This design was run with a modified .lib file in place of the original IHP SG13G2 PDK's. Gate delays, capacitances and power were changed (see the excerpt below), so these are not the results of the original IHP SG13G2. The PDK's .lef, .gds and wire RC files are unchanged.

### src/rtl/sort_engine.sv
// sort_engine: iterative odd-even transposition sorter with valid/ready handshakes on both sides.
// Optional build macro EARLY_EXIT_EN: finish after two consecutive swap-free phases.
module sort_engine #(
    parameter int N = 4,
    parameter int W = 4
) (
    input  logic                   clk,
    input  logic                   rst,
    input  logic                   in_valid,
    output logic                   in_ready,
    input  logic [N*W-1:0]         in_data,
    input  logic                   in_desc,
    output logic                   out_valid,
    input  logic                   out_ready,
    output logic [N*W-1:0]         out_data,
    output logic [$clog2(N+1)-1:0] out_phases
);
    localparam int PW = $clog2(N + 1);

    typedef enum logic [1:0] {IDLE, SORT, DONE} state_t;

    state_t         state, state_next;
    logic [N*W-1:0] data_q, data_exch;
    logic [PW-1:0]  phase_q;
    logic           desc_q;
    logic           last_phase, sort_done;
`ifdef EARLY_EXIT_EN
    logic           any_swap, swapped_q;
`endif

    assign last_phase = (phase_q == PW'(N - 1));

    // One compare-exchange phase: pairs start at even or odd index by phase parity.
    // NOTE: every variable written here gets a default first, so no latch is inferred.
    always_comb begin
        data_exch = data_q;
`ifdef EARLY_EXIT_EN
        any_swap = 1'b0;
`endif
        for (int i = 0; i < N - 1; i++) begin
            if (((i % 2) == int'(phase_q[0])) &&
                (desc_q ? (data_q[i*W +: W] < data_q[(i+1)*W +: W])
                        : (data_q[i*W +: W] > data_q[(i+1)*W +: W]))) begin
                data_exch[i*W +: W]     = data_q[(i+1)*W +: W];
                data_exch[(i+1)*W +: W] = data_q[i*W +: W];
`ifdef EARLY_EXIT_EN
                any_swap = 1'b1;
`endif
            end
        end
    end

    always_comb begin
        state_next = state;
        in_ready   = 1'b0;
        out_valid  = 1'b0;
        sort_done  = last_phase;
`ifdef EARLY_EXIT_EN
        // Two clean phases in a row (one even, one odd) prove the vector is sorted.
        if (phase_q != '0 && !any_swap && !swapped_q) sort_done = 1'b1;
`endif
        unique case (state)
            IDLE: begin
                in_ready = 1'b1;
                if (in_valid) state_next = SORT;
            end
            SORT: begin
                if (sort_done) state_next = DONE;
            end
            DONE: begin
                out_valid = 1'b1;
                if (out_ready) state_next = IDLE;
            end
            default: state_next = IDLE;
        endcase
    end

    // NOTE: sequential state uses non-blocking assignments so all flops update together.
    always_ff @(posedge clk or posedge rst) begin
        if (rst) state <= IDLE;
        else     state <= state_next;
    end

    // NOTE: the working vector is reset because it drives out_data, which must read zero after reset.
    always_ff @(posedge clk or posedge rst) begin
        if (rst) begin
            data_q    <= '0;
            phase_q   <= '0;
            desc_q    <= 1'b0;
`ifdef EARLY_EXIT_EN
            swapped_q <= 1'b0;
`endif
        end else if (state == IDLE && in_valid) begin
            data_q    <= in_data;
            desc_q    <= in_desc;
            phase_q   <= '0;
`ifdef EARLY_EXIT_EN
            swapped_q <= 1'b1;
`endif
        end else if (state == SORT) begin
            data_q    <= data_exch;
            phase_q   <= phase_q + PW'(1);
`ifdef EARLY_EXIT_EN
            swapped_q <= any_swap;
`endif
        end
    end

    // The phase counter equals phases executed once SORT ends and holds through DONE.
    assign out_data   = data_q;
    assign out_phases = phase_q;

endmodule

### config.mk
export PLATFORM = ihp-sg13g2
export DESIGN_NAME = sort_engine
export DESIGN_NICKNAME = d
export VERILOG_FILES = /design/src/rtl/sort_engine.sv
export SDC_FILE = /design/constraint.sdc
export NUM_CORES = 1
export LEC_CHECK = 0
export BUFFER_PORTS_ARGS = -buffer_cell sg13g2_buf_2
export CAP_MARGIN = 20
export CELL_PAD_IN_SITES_DETAIL_PLACEMENT = 2
export CELL_PAD_IN_SITES_GLOBAL_PLACEMENT = 2
export CORE_MARGIN = 20
export CORE_UTILIZATION = 34
export DETAILED_ROUTE_END_ITERATION = 7
export LIB_FILES = /design/modified/sg13g2_stdcell_typ_1p20V_25C.lib
export PLACE_DENSITY_LB_ADDON = 0.1
export SLEW_MARGIN = 20
export SYNTH_ARGS = -nofsm -noshare
export SYNTH_HDL_FRONTEND = slang
export SYNTH_SLANG_ARGS = --single-unit
### constraint.sdc
create_clock -name clk -period 2.1 [get_ports clk]
set_input_delay 0.315 -clock clk [delete_from_list [all_inputs] [get_ports clk]]
set_output_delay 0.315 -clock clk [all_outputs]
set_load 0.05 [all_outputs]
### ihp-sg13g2_excerpts/config.mk
# Some lines of ihp-sg13g2/config.mk
# A value set with ?= is a default, which the design's own settings replace.
export DONT_USE_CELLS += \
sg13g2_lgcp_1 \
sg13g2_sighold \
sg13g2_slgcp_1 \
sg13g2_dfrbp_2
export CORE_MARGIN ?= 17.5
export PLACE_DENSITY ?= 0.65
export MIN_ROUTING_LAYER    ?= Metal2
export MAX_ROUTING_LAYER    ?= Metal5
### ihp-sg13g2_excerpts/tech.lef
# Some lines of ihp-sg13g2/lef/sg13g2_tech.lef
LAYER Metal2
  TYPE ROUTING ;
  DIRECTION VERTICAL ;
  PITCH 0.48 ;
  WIDTH 0.20 ;
END Metal2
LAYER Metal3
  TYPE ROUTING ;
  DIRECTION HORIZONTAL ;
  PITCH 0.42 ;
  WIDTH 0.20 ;
END Metal3
LAYER Metal4
  TYPE ROUTING ;
  DIRECTION VERTICAL ;
  PITCH 0.48 ;
  WIDTH 0.20 ;
END Metal4
LAYER Metal5
  TYPE ROUTING ;
  DIRECTION HORIZONTAL ;
  PITCH 0.42 ;
  WIDTH 0.20 ;
END Metal5
# Some lines of ihp-sg13g2/lef/sg13g2_stdcell.lef
SITE CoreSite
  CLASS CORE ;
  SIZE 0.48 BY 3.78 ;
END CoreSite
### ihp-sg13g2_excerpts/setRC.tcl
# Some lines of ihp-sg13g2/setRC.tcl
# kohm/um and pF/um, for estimates until the routed wires are extracted.
set_layer_rc -layer Metal2 -resistance 2.53519E-03 -capacitance 1.69121E-04
set_layer_rc -layer Metal3 -resistance 1.54329E-03 -capacitance 1.82832E-04
set_layer_rc -layer Metal4 -resistance 6.31424E-04 -capacitance 1.66454E-04
set_layer_rc -layer Metal5 -resistance 6.84051E-04 -capacitance 8.57431E-05
set_wire_rc -signal -resistance 2.07259E-03 -capacitance 1.73072E-04
set_wire_rc -clock -resistance 2.48603E-03 -capacitance 1.44812E-04
### ihp-sg13g2_excerpts/modified/cells.lib
/* modified .lib: these are not the original PDK's values */
/* Excerpt of the modified library that the flow read. Cells: for some kinds of gate, the type with
   the most total area after synthesis (run 1). Some cells of the worst setup path after layout (run
   1) are included. Delay tables are given for some arcs of that path, cut to the rows and columns
   near its slews and loads. Where several tables fit an arc's edges, the slowest sets its delay;
   tables that set no delay on this path are left out. Further tables are examples, with their first
   few index points only. Other cells, attributes and tables are omitted. */
/* /design/modified/sg13g2_stdcell_typ_1p20V_25C.lib (modified) */
library (sg13g2_stdcell_typ_1p20V_25C) {
  delay_model : table_lookup;
  capacitive_load_unit (1,pf);
  leakage_power_unit : "1pW";
  time_unit : "1ns";
  voltage_unit : "1V";
  nom_voltage : 1.2;
  power_lut_template (POWER_7x7ds1) {
    variable_1 : input_transition_time;
    variable_2 : total_output_net_capacitance;
  }
  lu_table_template (TIMING_DELAY_7x7ds1) {
    variable_1 : input_net_transition;
    variable_2 : total_output_net_capacitance;
  }
  power_lut_template (passive_POWER_7x1ds1) {
    variable_1 : input_transition_time;
  }
  cell (sg13g2_a221oi_1) {
    area : 14.5152;
    cell_leakage_power : 96.2922;
    pin (Y) {
      direction : "output";
      function : "!((A1*A2)+(B1*B2)+C1)";
      max_capacitance : 0.3;
      timing () {
        related_pin : "B1";
        timing_sense : negative_unate;
        timing_type : combinational;
        when : "(A1 * !A2 * B2 * !C1)";
        cell_fall (TIMING_DELAY_7x7ds1) {
          index_1 ("0.0186, 0.0966, 0.174");
          index_2 ("0.001, 0.0234");
          values ( \
            "0.0420428, 0.1293", \
            "0.0710564, 0.168238", \
            "0.0895251, 0.202602" \
          );
        }
      }
    }
    pin (A1) {
      direction : "input";
      capacitance : 0.00350053;
    }
    pin (A2) {
      direction : "input";
      capacitance : 0.00354291;
    }
    pin (B1) {
      direction : "input";
      capacitance : 0.00345095;
    }
    pin (B2) {
      direction : "input";
      capacitance : 0.0035643;
    }
    pin (C1) {
      direction : "input";
      capacitance : 0.00336996;
    }
  }
  cell (sg13g2_and2_1) {
    area : 9.072;
    cell_leakage_power : 96.327;
    pin (X) {
      direction : "output";
      function : "(A*B)";
      max_capacitance : 0.3;
    }
    pin (A) {
      direction : "input";
      capacitance : 0.00200862;
    }
    pin (B) {
      direction : "input";
      capacitance : 0.00200353;
    }
  }
  cell (sg13g2_and4_1) {
    area : 14.5152;
    pin (X) {
      direction : "output";
      function : "(A*B*C*D)";
      max_capacitance : 0.3;
      timing () {
        related_pin : "D";
        timing_sense : positive_unate;
        timing_type : combinational;
        cell_rise (TIMING_DELAY_7x7ds1) {
          index_1 ("0.0966, 0.174, 0.3294");
          index_2 ("0.001, 0.0234");
          values ( \
            "0.256457, 0.383797", \
            "0.287865, 0.416806", \
            "0.336152, 0.46924" \
          );
        }
      }
    }
    pin (A) {
      direction : "input";
      capacitance : 0.00187212;
    }
    pin (B) {
      direction : "input";
      capacitance : 0.00197167;
    }
    pin (C) {
      direction : "input";
      capacitance : 0.00196804;
    }
    pin (D) {
      direction : "input";
      capacitance : 0.00197433;
    }
  }
  cell (sg13g2_buf_1) {
    area : 7.2576;
    cell_leakage_power : 68.3965;
    pin (X) {
      direction : "output";
      function : "A";
      max_capacitance : 0.3;
      timing () {
        related_pin : "A";
        timing_sense : positive_unate;
        timing_type : combinational;
        cell_rise (TIMING_DELAY_7x7ds1) {
          index_1 ("0.0186, 0.0966, 0.174");
          index_2 ("0.001, 0.0234");
          values ( \
            "0.055168, 0.128", \
            "0.0921015, 0.165643", \
            "0.115205, 0.189565" \
          );
        }
      }
    }
    pin (A) {
      direction : "input";
      capacitance : 0.00264817;
    }
  }
  cell (sg13g2_dfrbpq_1) {
    area : 48.9888;
    cell_leakage_power : 469.675;
    pin (Q) {
      direction : "output";
      function : "IQ";
      max_capacitance : 0.3;
      timing () {
        related_pin : "CLK";
        timing_sense : non_unate;
        timing_type : rising_edge;
        cell_rise (TIMING_DELAY_7x7ds1) {
          index_1 ("0.0186, 0.0966, 0.174");
          index_2 ("0.039, 0.0648, 0.108");
          values ( \
            "0.378767, 0.481541, 0.652486", \
            "0.433482, 0.535744, 0.706802", \
            "0.47, 0.572246, 0.743251" \
          );
        }
      }
    }
    pin (CLK) {
      direction : "input";
      capacitance : 0.00265889;
      internal_power () {
        rise_power (passive_POWER_7x1ds1) {
          index_1 ("0.0186, 0.0966, 0.174");
          values ( \
            "0.00706995, 0.00682272, 0.00683962" \
          );
        }
      }
    }
    pin (D) {
      direction : "input";
      capacitance : 0.00136284;
    }
    pin (RESET_B) {
      direction : "input";
      capacitance : 0.00488319;
    }
    ff (IQ,IQN) {
      clear : "RESET_B'";
      clocked_on : "CLK";
      next_state : "D";
    }
  }
  cell (sg13g2_inv_1) {
    area : 5.4432;
    cell_leakage_power : 43.4722;
    pin (Y) {
      direction : "output";
      function : "!(A)";
      max_capacitance : 0.3;
      timing () {
        related_pin : "A";
        timing_sense : negative_unate;
        timing_type : combinational;
        cell_rise (TIMING_DELAY_7x7ds1) {
          index_1 ("0.0186, 0.0966");
          index_2 ("0.001, 0.0234, 0.039");
          values ( \
            "0.0331092, 0.136684, 0.206301", \
            "0.0641318, 0.20508, 0.277471" \
          );
        }
      }
    }
    pin (A) {
      direction : "input";
      capacitance : 0.00226529;
    }
  }
  cell (sg13g2_mux2_1) {
    area : 18.144;
    cell_leakage_power : 273.436;
    pin (X) {
      direction : "output";
      function : "(!S*A0)+(S*A1)";
      max_capacitance : 0.3;
      timing () {
        related_pin : "A0";
        timing_sense : positive_unate;
        timing_type : combinational;
        cell_rise (TIMING_DELAY_7x7ds1) {
          index_1 ("0.0186, 0.0966");
          index_2 ("0.001, 0.0234");
          values ( \
            "0.0762072, 0.144328", \
            "0.110464, 0.178905" \
          );
        }
      }
      internal_power () {
        related_pin : "S";
        rise_power (POWER_7x7ds1) {
          index_1 ("0.0186, 0.0966");
          index_2 ("0.001, 0.0234, 0.039");
          values ( \
            "0.00680758, 0.00709303, 0.00711365", \
            "0.00673907, 0.00701005, 0.00705385" \
          );
        }
      }
    }
    pin (A0) {
      direction : "input";
      capacitance : 0.00228005;
    }
    pin (A1) {
      direction : "input";
      capacitance : 0.00236538;
    }
    pin (S) {
      direction : "input";
      capacitance : 0.00414125;
    }
  }
  cell (sg13g2_nand2_1) {
    area : 7.2576;
    cell_leakage_power : 67.4338;
    pin (Y) {
      direction : "output";
      function : "!(A*B)";
      max_capacitance : 0.3;
    }
    pin (A) {
      direction : "input";
      capacitance : 0.00314566;
    }
    pin (B) {
      direction : "input";
      capacitance : 0.00324615;
    }
  }
  cell (sg13g2_nand3_1) {
    area : 9.072;
    pin (Y) {
      direction : "output";
      function : "!(A*B*C)";
      max_capacitance : 0.3;
      timing () {
        related_pin : "A";
        timing_sense : negative_unate;
        timing_type : combinational;
        cell_rise (TIMING_DELAY_7x7ds1) {
          index_1 ("0.0966, 0.174, 0.3294");
          index_2 ("0.001, 0.0234");
          values ( \
            "0.0473224, 0.127073", \
            "0.0586008, 0.159862", \
            "0.0734097, 0.210953" \
          );
        }
      }
    }
    pin (A) {
      direction : "input";
      capacitance : 0.00313895;
    }
    pin (B) {
      direction : "input";
      capacitance : 0.00328034;
    }
    pin (C) {
      direction : "input";
      capacitance : 0.0032473;
    }
  }
  cell (sg13g2_nor2b_1) {
    area : 9.072;
    cell_leakage_power : 173.243;
    pin (Y) {
      direction : "output";
      function : "!(A+!B_N)";
      max_capacitance : 0.3;
      timing () {
        related_pin : "A";
        timing_sense : negative_unate;
        timing_type : combinational;
        cell_rise (TIMING_DELAY_7x7ds1) {
          index_1 ("0.0186, 0.0966");
          index_2 ("0.001, 0.0234");
          values ( \
            "0.0483911, 0.230281", \
            "0.0798081, 0.278603" \
          );
        }
      }
    }
    pin (A) {
      direction : "input";
      capacitance : 0.00295271;
    }
    pin (B_N) {
      direction : "input";
      capacitance : 0.00228859;
    }
  }
  cell (sg13g2_o21ai_1) {
    area : 9.072;
    cell_leakage_power : 82.316;
    pin (Y) {
      direction : "output";
      function : "!((A1+A2)*B1)";
      max_capacitance : 0.3;
      timing () {
        related_pin : "A1";
        timing_sense : negative_unate;
        timing_type : combinational;
        cell_rise (TIMING_DELAY_7x7ds1) {
          index_1 ("0.0186, 0.0966");
          index_2 ("0.001, 0.0234, 0.039");
          values ( \
            "0.0882308, 0.295188, 0.436899", \
            "0.12586, 0.337962, 0.480047" \
          );
        }
      }
      internal_power () {
        related_pin : "B1";
        rise_power (POWER_7x7ds1) {
          index_1 ("0.0186, 0.0966, 0.174");
          index_2 ("0.001, 0.0234, 0.039");
          values ( \
            "0.00163983, 0.00213711, 0.00212973", \
            "0.00149133, 0.00190857, 0.0019463", \
            "0.0016349, 0.0017685, 0.00190053" \
          );
        }
      }
    }
    pin (A1) {
      direction : "input";
      capacitance : 0.00380985;
    }
    pin (A2) {
      direction : "input";
      capacitance : 0.00377488;
    }
    pin (B1) {
      direction : "input";
      capacitance : 0.00362688;
    }
  }
  cell (sg13g2_or4_2) {
    area : 16.3296;
    cell_leakage_power : 227.914;
    pin (X) {
      direction : "output";
      function : "(A+B+C+D)";
      max_capacitance : 0.6;
      timing () {
        related_pin : "D";
        timing_sense : positive_unate;
        timing_type : combinational;
        cell_fall (TIMING_DELAY_7x7ds1) {
          index_1 ("0.0186, 0.0966, 0.174");
          index_2 ("0.001, 0.0468");
          values ( \
            "0.325067, 0.508433", \
            "0.370112, 0.553035", \
            "0.416699, 0.600189" \
          );
        }
      }
    }
    pin (A) {
      direction : "input";
      capacitance : 0.0024652;
    }
    pin (B) {
      direction : "input";
      capacitance : 0.00239532;
    }
    pin (C) {
      direction : "input";
      capacitance : 0.00236496;
    }
    pin (D) {
      direction : "input";
      capacitance : 0.00228294;
    }
  }
  cell (sg13g2_xnor2_1) {
    area : 14.5152;
    cell_leakage_power : 134.389;
    pin (Y) {
      direction : "output";
      function : "!(A^B)";
      max_capacitance : 0.3;
      timing () {
        related_pin : "B";
        timing_sense : non_unate;
        timing_type : combinational;
        cell_rise (TIMING_DELAY_7x7ds1) {
          index_1 ("0.174, 0.3294");
          index_2 ("0.001, 0.0234, 0.039");
          values ( \
            "0.121143, 0.325646, 0.444313", \
            "0.15237, 0.403647, 0.533268" \
          );
        }
      }
    }
    pin (A) {
      direction : "input";
      capacitance : 0.00477852;
    }
    pin (B) {
      direction : "input";
      capacitance : 0.00432506;
    }
  }
}
# results with the modified .lib
* Use of the excerpt's cells after synthesis (run 1)
** Instances and area
- dfrbpq_1 :: count 22, area of all instances 1077.8 um^2
- o21ai_1 :: count 26, area of all instances 235.9 um^2
- mux2_1 :: count 12, area of all instances 217.7 um^2
- nand2_1 :: count 19, area of all instances 137.9 um^2
- a221oi_1 :: count 7, area of all instances 101.6 um^2
- inv_1 :: count 16, area of all instances 87.1 um^2
- nand3_1 :: count 8, area of all instances 72.6 um^2
- nor2b_1 :: count 8, area of all instances 72.6 um^2
- and2_1 :: count 7, area of all instances 63.5 um^2
- xnor2_1 :: count 4, area of all instances 58.1 um^2
- or4_2 :: count 3, area of all instances 49.0 um^2
- buf_1 :: count 5, area of all instances 36.3 um^2
- and4_1 :: count 1, area of all instances 14.5 um^2
- other types (17) :: count 52, area of all instances 567.6 um^2
- total :: count 190, area of all instances 2792.1 um^2

* Cell delays on the worst setup path of the routed design (run 1)
With extracted wires. A load is pins plus wire; the timer also models wire resistance, so a delay can differ from the table's value at that load.
** Start of the path
- Path type :: register -> register
- Clock arrival at the launching flip-flop :: 0.2206 ns
** Arc by arc
- dfrbpq_1 :: timing arc CLK to Q, edge in and out rise to rise, wire delay to the input 0.0000 ns, input slew 0.0466 ns, load capacitance 0.0412 pF, arc delay 0.4060 ns, arrival at the output 0.6266 ns
- xnor2_1 :: timing arc B to Y, edge in and out rise to rise, wire delay to the input 0.0018 ns, input slew 0.2457 ns, load capacitance 0.0102 pF, arc delay 0.2286 ns, arrival at the output 0.8571 ns
- and4_1 :: timing arc D to X, edge in and out rise to rise, wire delay to the input 0.0001 ns, input slew 0.1844 ns, load capacitance 0.0090 pF, arc delay 0.3373 ns, arrival at the output 1.1945 ns
- a221oi_1 :: timing arc B1 to Y, edge in and out rise to fall, wire delay to the input 0.0001 ns, input slew 0.0937 ns, load capacitance 0.0041 pF, arc delay 0.0835 ns, arrival at the output 1.2782 ns
- mux2_2 :: timing arc A0 to X, edge in and out fall to fall, wire delay to the input 0.0000 ns, input slew 0.0700 ns, load capacitance 0.0179 pF, arc delay 0.1684 ns, arrival at the output 1.4466 ns
- or4_2 :: timing arc D to X, edge in and out fall to fall, wire delay to the input 0.0002 ns, input slew 0.0565 ns, load capacitance 0.0094 pF, arc delay 0.3804 ns, arrival at the output 1.8271 ns
- nand3_1 :: timing arc A to Y, edge in and out fall to rise, wire delay to the input 0.0002 ns, input slew 0.1073 ns, load capacitance 0.0031 pF, arc delay 0.0565 ns, arrival at the output 1.8837 ns
- mux2_1 :: timing arc A0 to X, edge in and out rise to rise, wire delay to the input 0.0000 ns, input slew 0.0423 ns, load capacitance 0.0029 pF, arc delay 0.0924 ns, arrival at the output 1.9761 ns
** End of the path
- Data arrival time :: 1.9762 ns
- Required time :: 2.1553 ns
- Setup slack :: 0.1792 ns

# results with the modified .lib
==> metrics, run 1 <==
non-filler cells, final 250; Seq/Total Area, Yosys 38.60%; Post-Place Cells 241; number of diodes 0; Die W 130.6 µm; Syn. warnings 1; most common cell after layout, fill and taps aside buf_2; nets 271; Pleak 224.4 nW; post-route antenna net violation count 0; initial antenna violation count 0; largest net degree at the start of global routing 9; Area growth syn-to-layout 19.43%; Die ar. 17060 µm²; mux contribution to synthesized area 8.513%; Remaining DRCs 0; All-Layer GR Usage 6.282%; Cells after Synth 190; Max clock buf depth 2; fmax 520.6 MHz; Worst Max-Slew Pin Slew 386.4 ps; Detail Placement HPWL 6161 µm; Slew HR 84.59%; Seq cells post-synth 22; well tap count 0; Fin Hold WS 287.8 ps; fin crit period 1921 ps; Core Region 7845 µm²; final setup vio count 0; # hold bufs at CTS 0; DR WL/cell 30.36 µm; Hold Path Class input pin to flip-flop; Critical Path AT 1980 ps; Clock Pin Slew Worst Setup and Hold Paths 50 ps; crit path capture type flip-flop; maxcap violations 0; CP startpoint kind flip-flop; routed via count 1577; Synth Cell Area 2792 µm²; Final Hold Viols 0; status finished, final reports clean; post-synthesis compound-gate area fraction 19.42%; number of port buffers 41; Rows 23; vias in the first global route 1720; initial core utilization 35.59%; total gr overflow 0; peak supply drop 0.003480 V; cell area power density 638.4 nW/µm²; Pre-antenna DRT Iters 4; WP data required 2160 ps; first-pass GRT wire length 11840 µm; drt total wl 7591 µm; share of layout cells above drive strength 1 24.40%; Vert. Die Dim 130.6 µm; TritonCTS Buffers 5; main combinational cell family by area after synthesis simple AND/OR/NAND/NOR gates; max-fanout violation count 0; total power 0.002129 W; CTS tree built; DR vias/cell 6.308; setup repair after global routing missed its margin false; post-synth cell types 30; Final GP Congestion 0.5102; Clock Sinks 22; Ports 42; critical path class flip-flop to flip-flop; CTS Root Cell buf_4; worst-path fanout max 8; most frequent cells in the layout buf_2 (46), o21ai_1 (26), dfrbpq_1 (20); worst skew pair latency 230 ps; Tcrit/Tclk final 91.47%; DR iter-0 viols 87; Syn Nets 211; Setup Skew 5.990 ps; H-tree level count 2; xor/xnor share of the synthesized area 3.119%; setup TNS 0 ps; simple logic cell fraction of the synthesized area 24.76%; Slew Limit Fails 0; Syn Area/Cell 14.70 µm²
sequential cells by signal (all words and copies together), names as in the netlist:
| name | count |
|---|---|
| desc_q | 1 |
| out_phases | 3 |
| state | 2 |
| out_data | 16 |
metrics by stage:
stage	setup slack, ps	util [%]	cell area [µm²]
floorplan	19.58	-	2792
finish	179.2	42.51	3335
global route	13.32	42.51	3335
global placement	173.9	41.07	3222
CTS	14.82	42.18	3309
detailed placement	37.76	41.07	3222
critical path, stage by stage (launching register included):
cell and delay, ps:
dfrbpq_1 410, xnor2_1 230, and4_1 340, a221oi_1 80
mux2_2 170, or4_2 380, nand3_1 60, mux2_1 90
kinds of logic after synthesis:
kind of cell | Yosys count
mux | 13
compound gates | 51
simple gates | 75
xor+xnor | 6
flops | 22
buf+inv | 23
metal layers:
metal   global-route usage [%]  vias to the layer above  wire length (µm)
Metal1                       -                      809                 -
Metal2                   16.31                      738              4119
Metal3                   9.669                       30              3330
Metal4                       0                        0               142
Metal5                       0                        -                 0
layout make-up:
type | count | area, µm²
clock buffer | 7 | 87.09
multi-input combinational | 145 | 1559
inverter | 16 | 88.91
fill | 551 | 4511
timing repair buffer | 60 | 518.9
sequential | 22 | 1081
Yosys cell counts:
cell type  instances  area share, %
and4_1             1           0.52
nor2b_1            8            2.6
buf_2              1           0.32
dfrbpq_1          22             39
mux2_2             1           0.71
or3_1              3            1.4
inv_1             16            3.1
a221oi_1           7            3.6
nor3_1             3           0.97
and2_1             7            2.3
mux2_1            12            7.8
buf_8              1           0.84
nand2_1           19            4.9
xnor2_1            4            2.1
nand2b_1           8            2.6
xor2_1             2            1.0
or2_1              1           0.32
nor3_2             2            1.2
nor2_1             9            2.3
a21o_1             6            2.7
a22oi_1            8            3.1
buf_1              5            1.3
a21oi_1            3           0.97
or4_2              3            1.8
nor4_1             1           0.39
nand3_1            8            2.6
or4_1              1           0.52
o21ai_1           26            8.4
nand4_1            1           0.39
a21oi_2            1           0.52
worst paths after layout:
kind | slack (ps) | cells past startpoint | to | start
min in group asynchronous | 740 | 2 | out_data[7]$_DFFE_PP0P_ | rst
max reg2reg | 180 | 7 | out_data[9]$_DFFE_PP0P_ | out_data[9]$_DFFE_PP0P_
min reg2reg | 500 | 2 | out_phases[2]$_DFFE_PP0P_ | out_phases[2]$_DFFE_PP0P_
max | 180 | 7 | out_data[9]$_DFFE_PP0P_ | out_data[9]$_DFFE_PP0P_
min | 290 | 3 | desc_q$_DFFE_PP0P_ | in_desc
max in group asynchronous | 1000 | 4 | out_data[15]$_DFFE_PP0P_ | rst
report_power, final:
| group | total (W) | switching (W) | internal [W] |
|---|---|---|---|
| registers | 0.000679 | 0.000152 | 0.000527 |
| logic | 0.00128 | 0.000859 | 0.000421 |
| clock network | 0.000170 | 0.000101 | 0.0000689 |
| total | 0.00213 | 0.00111 | 0.00102 |
timing repair:
action,in CTS,in global routing
hold endpoints to repair,0,0
setup endpoints to repair,0,5
resized for setup,0,4
setup buffers,0,2
Power figures use the tool's default switching activity.
==> inputs of run 2 (changes only) <==
--- a/config.mk
+++ b/config.mk
@@ -6,11 +6,10 @@
 export NUM_CORES = 1
 export LEC_CHECK = 0
 export BUFFER_PORTS_ARGS = -buffer_cell sg13g2_buf_2
-export CAP_MARGIN = 20
 export CELL_PAD_IN_SITES_DETAIL_PLACEMENT = 2
 export CELL_PAD_IN_SITES_GLOBAL_PLACEMENT = 2
 export CORE_MARGIN = 20
-export CORE_UTILIZATION = 34
+export CORE_UTILIZATION = 28
 export DETAILED_ROUTE_END_ITERATION = 7
 export LIB_FILES = /design/modified/sg13g2_stdcell_typ_1p20V_25C.lib
 export PLACE_DENSITY_LB_ADDON = 0.1
# results with the modified .lib
==> run 2 against run 1 <==
Compared with the run above:
- cell count is 0.40% higher
- sequential share of layout area decreased by 0.067 points
- via count is 1.1% lower
- worst hold slack got worse by 7.4 ps
- critical endpoint is now out_data[5]$_DFFE_PP0P_
- highest routed layer unchanged
==> metrics, run 2 (synthesis gave the netlist of run 1 again) <==
status finished, final reports clean; Min-Delay Endpoint desc_q$_DFFE_PP0P_; CP top delay family compound AO/OA/AOI/OAI gates; Slew Limit Fails 0 (unchanged); routed via count 1559 (-1.1%); All-Layer GR Usage 5.528% (-0.75 points); DR vias/cell 6.211 (-1.5%); CTS Root Cell buf_4; cell area power density 638.7 nW/µm² (about the same); CP cell instances inv_1 -> nor2_1 -> o21ai_1 -> a21oi_1 -> a221oi_1 -> a221oi_1 -> mux2_1; initial core utilization 29.74% (-5.9 points); CP startpoint kind flip-flop; Clock Sinks 22 (unchanged); most frequent cells in the layout buf_2 (42), o21ai_1 (26), buf_1 (20); Slew HR 85.14% (+0.55 points); well tap count 0 (unchanged); CTS tree built; worst skew pair latency 230 ps (about the same); vias in the first global route 1753 (+1.9%); Pleak 295.1 nW (+32%); Final Hold Viols 0 (unchanged); Hold Path Class input pin to flip-flop; DR iter-0 viols 90 (+3.4%); most common cell after layout, fill and taps aside buf_2; r2r setup slk 180 ps (about the same); Tcrit/Tclk final 91.49% (about the same); total gr overflow 0 (unchanged); Final GP Congestion 0.5001 (-2.0%); Detail Placement HPWL 6380 µm (+3.6%); Critical Path Most Common Cell a221oi_1; Rows 25 (+8.7%); Die ar. 19560 µm² (+15%); reg2reg start out_data[6]$_DFFE_PP0P_; largest net degree at the start of global routing 9 (unchanged); setup TNS 0 ps (unchanged); TritonCTS Buffers 5 (unchanged); non-filler cells, final 251 (+0.40%); slowest stage delay, CP 360 ps (-50 ps); initial antenna violation count 0 (unchanged); FF-to-FF path depth 7 (unchanged); peak supply drop 0.004738 V (+36%); crit path capture type flip-flop; setup repair after global routing missed its margin false; RR Endpoint out_data[5]$_DFFE_PP0P_; WP data required 2160 ps (about the same); critical path class flip-flop to flip-flop; Worst Max-Slew Pin Slew 372.7 ps (-13.70 ps); share of layout cells above drive strength 1 23.51% (-0.89 points); busiest layer in global routing Metal2; # hold bufs at CTS 0 (unchanged); Metal2 usage 13.75% (-2.6 points); Ports 42 (unchanged); first-pass GRT wire length 11930 µm (+0.73%); H-tree level count 2 (unchanged); filler cell count 685 (+24%); slowest cell on the critical path dfrbpq_1; Clock Pin Slew Worst Setup and Hold Paths 60 ps (about the same); nets 272 (+0.37%); Die W 139.9 µm (+7.1%); Remaining DRCs 0 (unchanged); fmax 520.5 MHz (about the same); Buf/Inv on CP 1 (+1); Post-Place Cells 244 (+1.2%); max-fanout violation count 0 (unchanged); Vert. Die Dim 139.9 µm (+7.1%); Critical Path AT 1980 ps (about the same); final setup vio count 0 (unchanged); Max clock buf depth 2 (unchanged); number of diodes 0 (unchanged); Area growth syn-to-layout 20.08%; drt total wl 7864 µm (+3.6%); Core Region 9390 µm² (+20%); max reg flops 16 (unchanged); Pre-antenna DRT Iters 4 (unchanged); hold path start in_desc; Metal4 GRT Util 0.2626% (+0.26 points); DR WL/cell 31.33 µm (+3.2%); Setup Skew 5.552 ps (-0.4371 ps); number of port buffers 41 (unchanged); maxcap violations 0 (unchanged); Metal3 Use GR 8.740% (-0.93 points); fin crit period 1921 ps (+0.5250 ps); Min-Delay Path Depth 3 (unchanged); worst-path fanout max 5 (-3); post-route antenna net violation count 0 (unchanged)
run 2: changes by cell type in the layout (fill, tap and decap cells not counted):
cell	before	now
buf_1	16	20
buf_2	46	42
buf_8	0	1
dfrbpq_1	20	18
dfrbpq_2	2	4
inv_1	15	16
inv_2	1	0
run 2: worst reg2reg max path, delay by kind of cell (launching register included):
family                 cells  stage delay, ps
AO/OA/AOI/OAI              4             700
flip-flops                 1             360
buffers and inverters      1             250
AND/OR/NAND/NOR            1             220
multiplexers               1             220
run 2: how the worst max path moves through the flow:
stage,from,endpoint,depth (start not counted)
after floorplan,state[0]$_DFFE_PP0P_,out_data[7]$_DFFE_PP0P_,8
after global placement,out_data[7]$_DFFE_PP0P_,out_data[8]$_DFFE_PP0P_,9
after detailed placement,out_data[7]$_DFFE_PP0P_,out_data[8]$_DFFE_PP0P_,9
after CTS,out_data[7]$_DFFE_PP0P_,out_data[8]$_DFFE_PP0P_,9
after global routing,out_data[6]$_DFFE_PP0P_,out_data[7]$_DFFE_PP0P_,7
final,out_data[6]$_DFFE_PP0P_,out_data[5]$_DFFE_PP0P_,7
run 2: metrics by stage:
step | util (%) | hold slack, ps | instance area (µm²) | total power [W] | worst slack [ps]
after global routing | 35.71 | 274.9 | 3353 | 0.002311 | 32.38
after detailed placement | 34.69 | 468.4 | 3257 | 0.001968 | 89.45
final | 35.71 | 280.4 | 3353 | 0.002141 | 178.6
after floorplan | - | 441.1 | 2792 | 0.001578 | 19.58
after CTS | 35.61 | 271.3 | 3344 | 0.002158 | 41.66
after global placement | 34.69 | 464.0 | 3257 | 0.001927 | 158.4
run 2: layout make-up:
| class | count | area [µm²] | area share (%) |
|---|---|---|---|
| clock buffers | 7 | 87.09 | 2.597 |
| inverters | 16 | 87.09 | 2.597 |
| multi-input cells | 145 | 1559 | 46.48 |
| flip-flops and latches | 22 | 1085 | 32.36 |
| repair buffers | 61 | 535.2 | 15.96 |
run 2: timing repair:
item | in CTS | in global routing
resized for setup | 0 | 5
setup endpoints to repair | 0 | 11
setup buffers | 0 | 0
run 2: power by group:
part	internal, W	switching, W	total [W]
Clock	0.0000690	0.000110	0.000179
Sequential	0.000528	0.000154	0.000682
Combinational	0.000412	0.000868	0.00128
Total	0.00101	0.00113	0.00214
run 2: routing by layer:
layer	up-vias	wire length, µm
Metal5	-	0
Metal4	0	145
Metal3	15	3409
Metal2	735	4309
Metal1	809	-
==> inputs of run 3 (changes only) <==
==> constraint.sdc (replaced) <==
create_clock -name clk -period 1.9 [get_ports clk]
set_input_delay 0.285 -clock clk [delete_from_list [all_inputs] [get_ports clk]]
set_output_delay 0.285 -clock clk [all_outputs]
set_load 0.05 [all_outputs]
# results with the modified .lib
==> run 3 against run 2 <==
Compared with the run above:
- utilization up 0.70 points
- clock power grew 11%
- total power grew 13%
- largest power group unchanged
- critical endpoint is now out_data[9]$_DFFE_PP0P_
- combinational power up 15%
- global-route usage unchanged
- sequential power is 9.7% higher
- flip-flop and latch count unchanged
- critical path depth up 1
- fmax increased by 7.4%
- setup slack lost 67 ps
- sequential share of layout area fell by 0.46 points
- highest routed layer unchanged
==> metrics, run 3 (synthesis gave the netlist of run 1 again) <==
status finished, final reports clean; CP startpoint kind flip-flop; Pleak 294.0 nW (-0.36%); most frequent cells in the layout buf_2 (50), o21ai_1 (26), nand2_1 (19), buf_1 (19), inv_1 (16); Detail Placement HPWL 6351 µm (-0.46%); Final WS setup 111.7 ps (-66.91 ps); Seq pwr share 30.9% (-1.0 points); final setup vio count 0 (unchanged); Pre-antenna DRT Iters 4 (unchanged); Final Hold Viols 0 (unchanged); Die ar. 19560 µm² (unchanged); post-route antenna net violation count 0 (unchanged); cell area power density 707.0 nW/µm² (+11%); Hold Path Class input pin to flip-flop; Metal3 Wirelength 3618 µm (+6.1%); crit path capture type flip-flop; routed via count 1651 (+5.9%); All-Layer GR Usage 5.528% (unchanged); max reg flops 16 (unchanged); routed length on Metal2 4186 µm (-2.9%); clock power share 8.2% (-0.2 points); total gr overflow 0 (unchanged); filler cell count 686 (+0.15%); Core Region 9390 µm² (unchanged); net switching power 0.001265 W (+12%); H-tree level count 2 (unchanged); Clock Sinks 22 (unchanged); initial core utilization 29.74% (unchanged); post-layout util 36.41% (+0.70 points); Vert. Die Dim 139.9 µm (unchanged); Die W 139.9 µm (unchanged); setup repair after global routing missed its margin false; Gate power share 60.8% (+1.0 points); Fin Hold WS 245.8 ps (-34.58 ps); max-fanout violation count 0 (unchanged); worst-path fanout max 6 (+1); pre-CTS setup slack 50.33 ps (-39.12 ps); fmax 559.2 MHz (+7.4%); most common cell after layout, fill and taps aside buf_2; total power 0.002417 W (+13%); CP top delay family simple AND/OR/NAND/NOR gates; Buf/Inv on CP 1 (unchanged); internal power 0.001151 W (+14%); fin crit period 1788 ps (-133.1 ps); first-pass GRT wire length 12050 µm (+1.0%); well tap count 0 (unchanged); switch share 52.36% (-0.50 points); CTS Root Cell buf_4; drt total wl 7966 µm (+1.3%); CTS tree built; number of port buffers 41 (unchanged); Rows 25 (unchanged); Slew HR 86.17% (+1.0 points); Setup Skew 9.275 ps (+3.723 ps); CP cell instances buf_2 -> nand2b_1 -> a221oi_1 -> o21ai_1 -> mux2_2 -> or4_2 -> nand3_1 -> mux2_1; peak supply drop 0.003810 V (-20%); WP data required 1960 ps (-200 ps); DR vias/cell 6.399 (+3.0%); largest net degree at the start of global routing 9 (unchanged); Tcrit/Tclk final 94.12% (+2.6 points); maxcap violations 0 (unchanged); slowest stage delay, CP 390 ps (+30 ps); setup TNS 0 ps (unchanged); Area growth syn-to-layout 22.42%; vias in the first global route 1781 (+1.6%); DR WL/cell 30.88 µm (-1.5%); Clock Pin Slew Worst Setup and Hold Paths 60 ps (about the same); TritonCTS Buffers 5 (unchanged); Highest Signal Layer Metal4; Ports 42 (unchanged); nets 278 (+2.2%); Final GP Congestion 0.4965 (-0.72%); initial antenna violation count 0 (unchanged); Metal4 WL 161 µm (+11%); Max clock buf depth 2 (unchanged); worst skew pair latency 230 ps (about the same); slowest cell on the critical path or4_2; Worst Max-Slew Pin Slew 346.9 ps (-25.82 ps); share of layout cells above drive strength 1 28.29% (+4.8 points); Slew Limit Fails 0 (unchanged); Remaining DRCs 0 (unchanged); critical path class flip-flop to flip-flop; number of diodes 0 (unchanged); DR iter-0 viols 70 (-22%); Critical Path AT 1850 ps (-130 ps)
-- run 3: final timing paths --
kind                                               start                      end  slack, ps  depth (start not counted)
min in group asynchronous                            rst       desc_q$_DFFE_PP0P_        650                          2
worst max-delay path            out_data[10]$_DFFE_PP0P_  out_data[9]$_DFFE_PP0P_        110                          8
worst min-delay path                             in_desc       desc_q$_DFFE_PP0P_        250                          3
worst min register to register   out_data[6]$_DFFE_PP0P_  out_data[6]$_DFFE_PP0P_        500                          1
max in group asynchronous                            rst  out_data[1]$_DFFE_PP0P_        900                          3
worst max register to register  out_data[10]$_DFFE_PP0P_  out_data[9]$_DFFE_PP0P_        110                          8
-- run 3: power groups by stage --
stage | clock [W] | combinational [W] | sequential (W)
after CTS | 0.000207 | 0.00144 | 0.000753
after global placement | 0 | 0.00140 | 0.000749
final | 0.000199 | 0.00147 | 0.000748
after global routing | 0.000222 | 0.00162 | 0.000773
after floorplan | 0 | 0.000783 | 0.000969
after detailed placement | 0 | 0.00143 | 0.000761
-- run 3: routing by layer --
metal   vias up  global-route usage, %
Metal2      805                  13.25
Metal1      827                      -
Metal3       19                  9.263
Metal4        0                0.07162
Metal5        -                      0
-- run 3: metrics by stage --
stage	cell area (µm²)	cells
after floorplan	2809	190
after global placement	3266	245
after detailed placement	3266	245
after CTS	3358	253
after global routing	3418	258
final	3418	258
-- run 3: worst reg2reg max path: stages, from the launching register on --
cell      delay, ps
dfrbpq_2        330
buf_2           150
nand2b_1        110
a221oi_1        190
o21ai_1         130
mux2_2          180
or4_2           390
nand3_1          60
mux2_1          100
-- run 3: timing repair --
item,in CTS,in global routing
setup buffers,0,5
hold buffers,0,0
endpoints found under the setup margin,0,15
gates resized for setup,0,8
-- run 3: area by class of cell --
| type | count | area [µm²] | area share, % |
|---|---|---|---|
| multi-input combinational | 145 | 1569 | 45.91 |
| clock inverter | 1 | 5.443 | 0.1592 |
| sequential | 22 | 1090 | 31.90 |
| timing repair buffer | 67 | 577.0 | 16.88 |
| clock buffer | 7 | 87.09 | 2.548 |
| inverter | 16 | 88.91 | 2.601 |
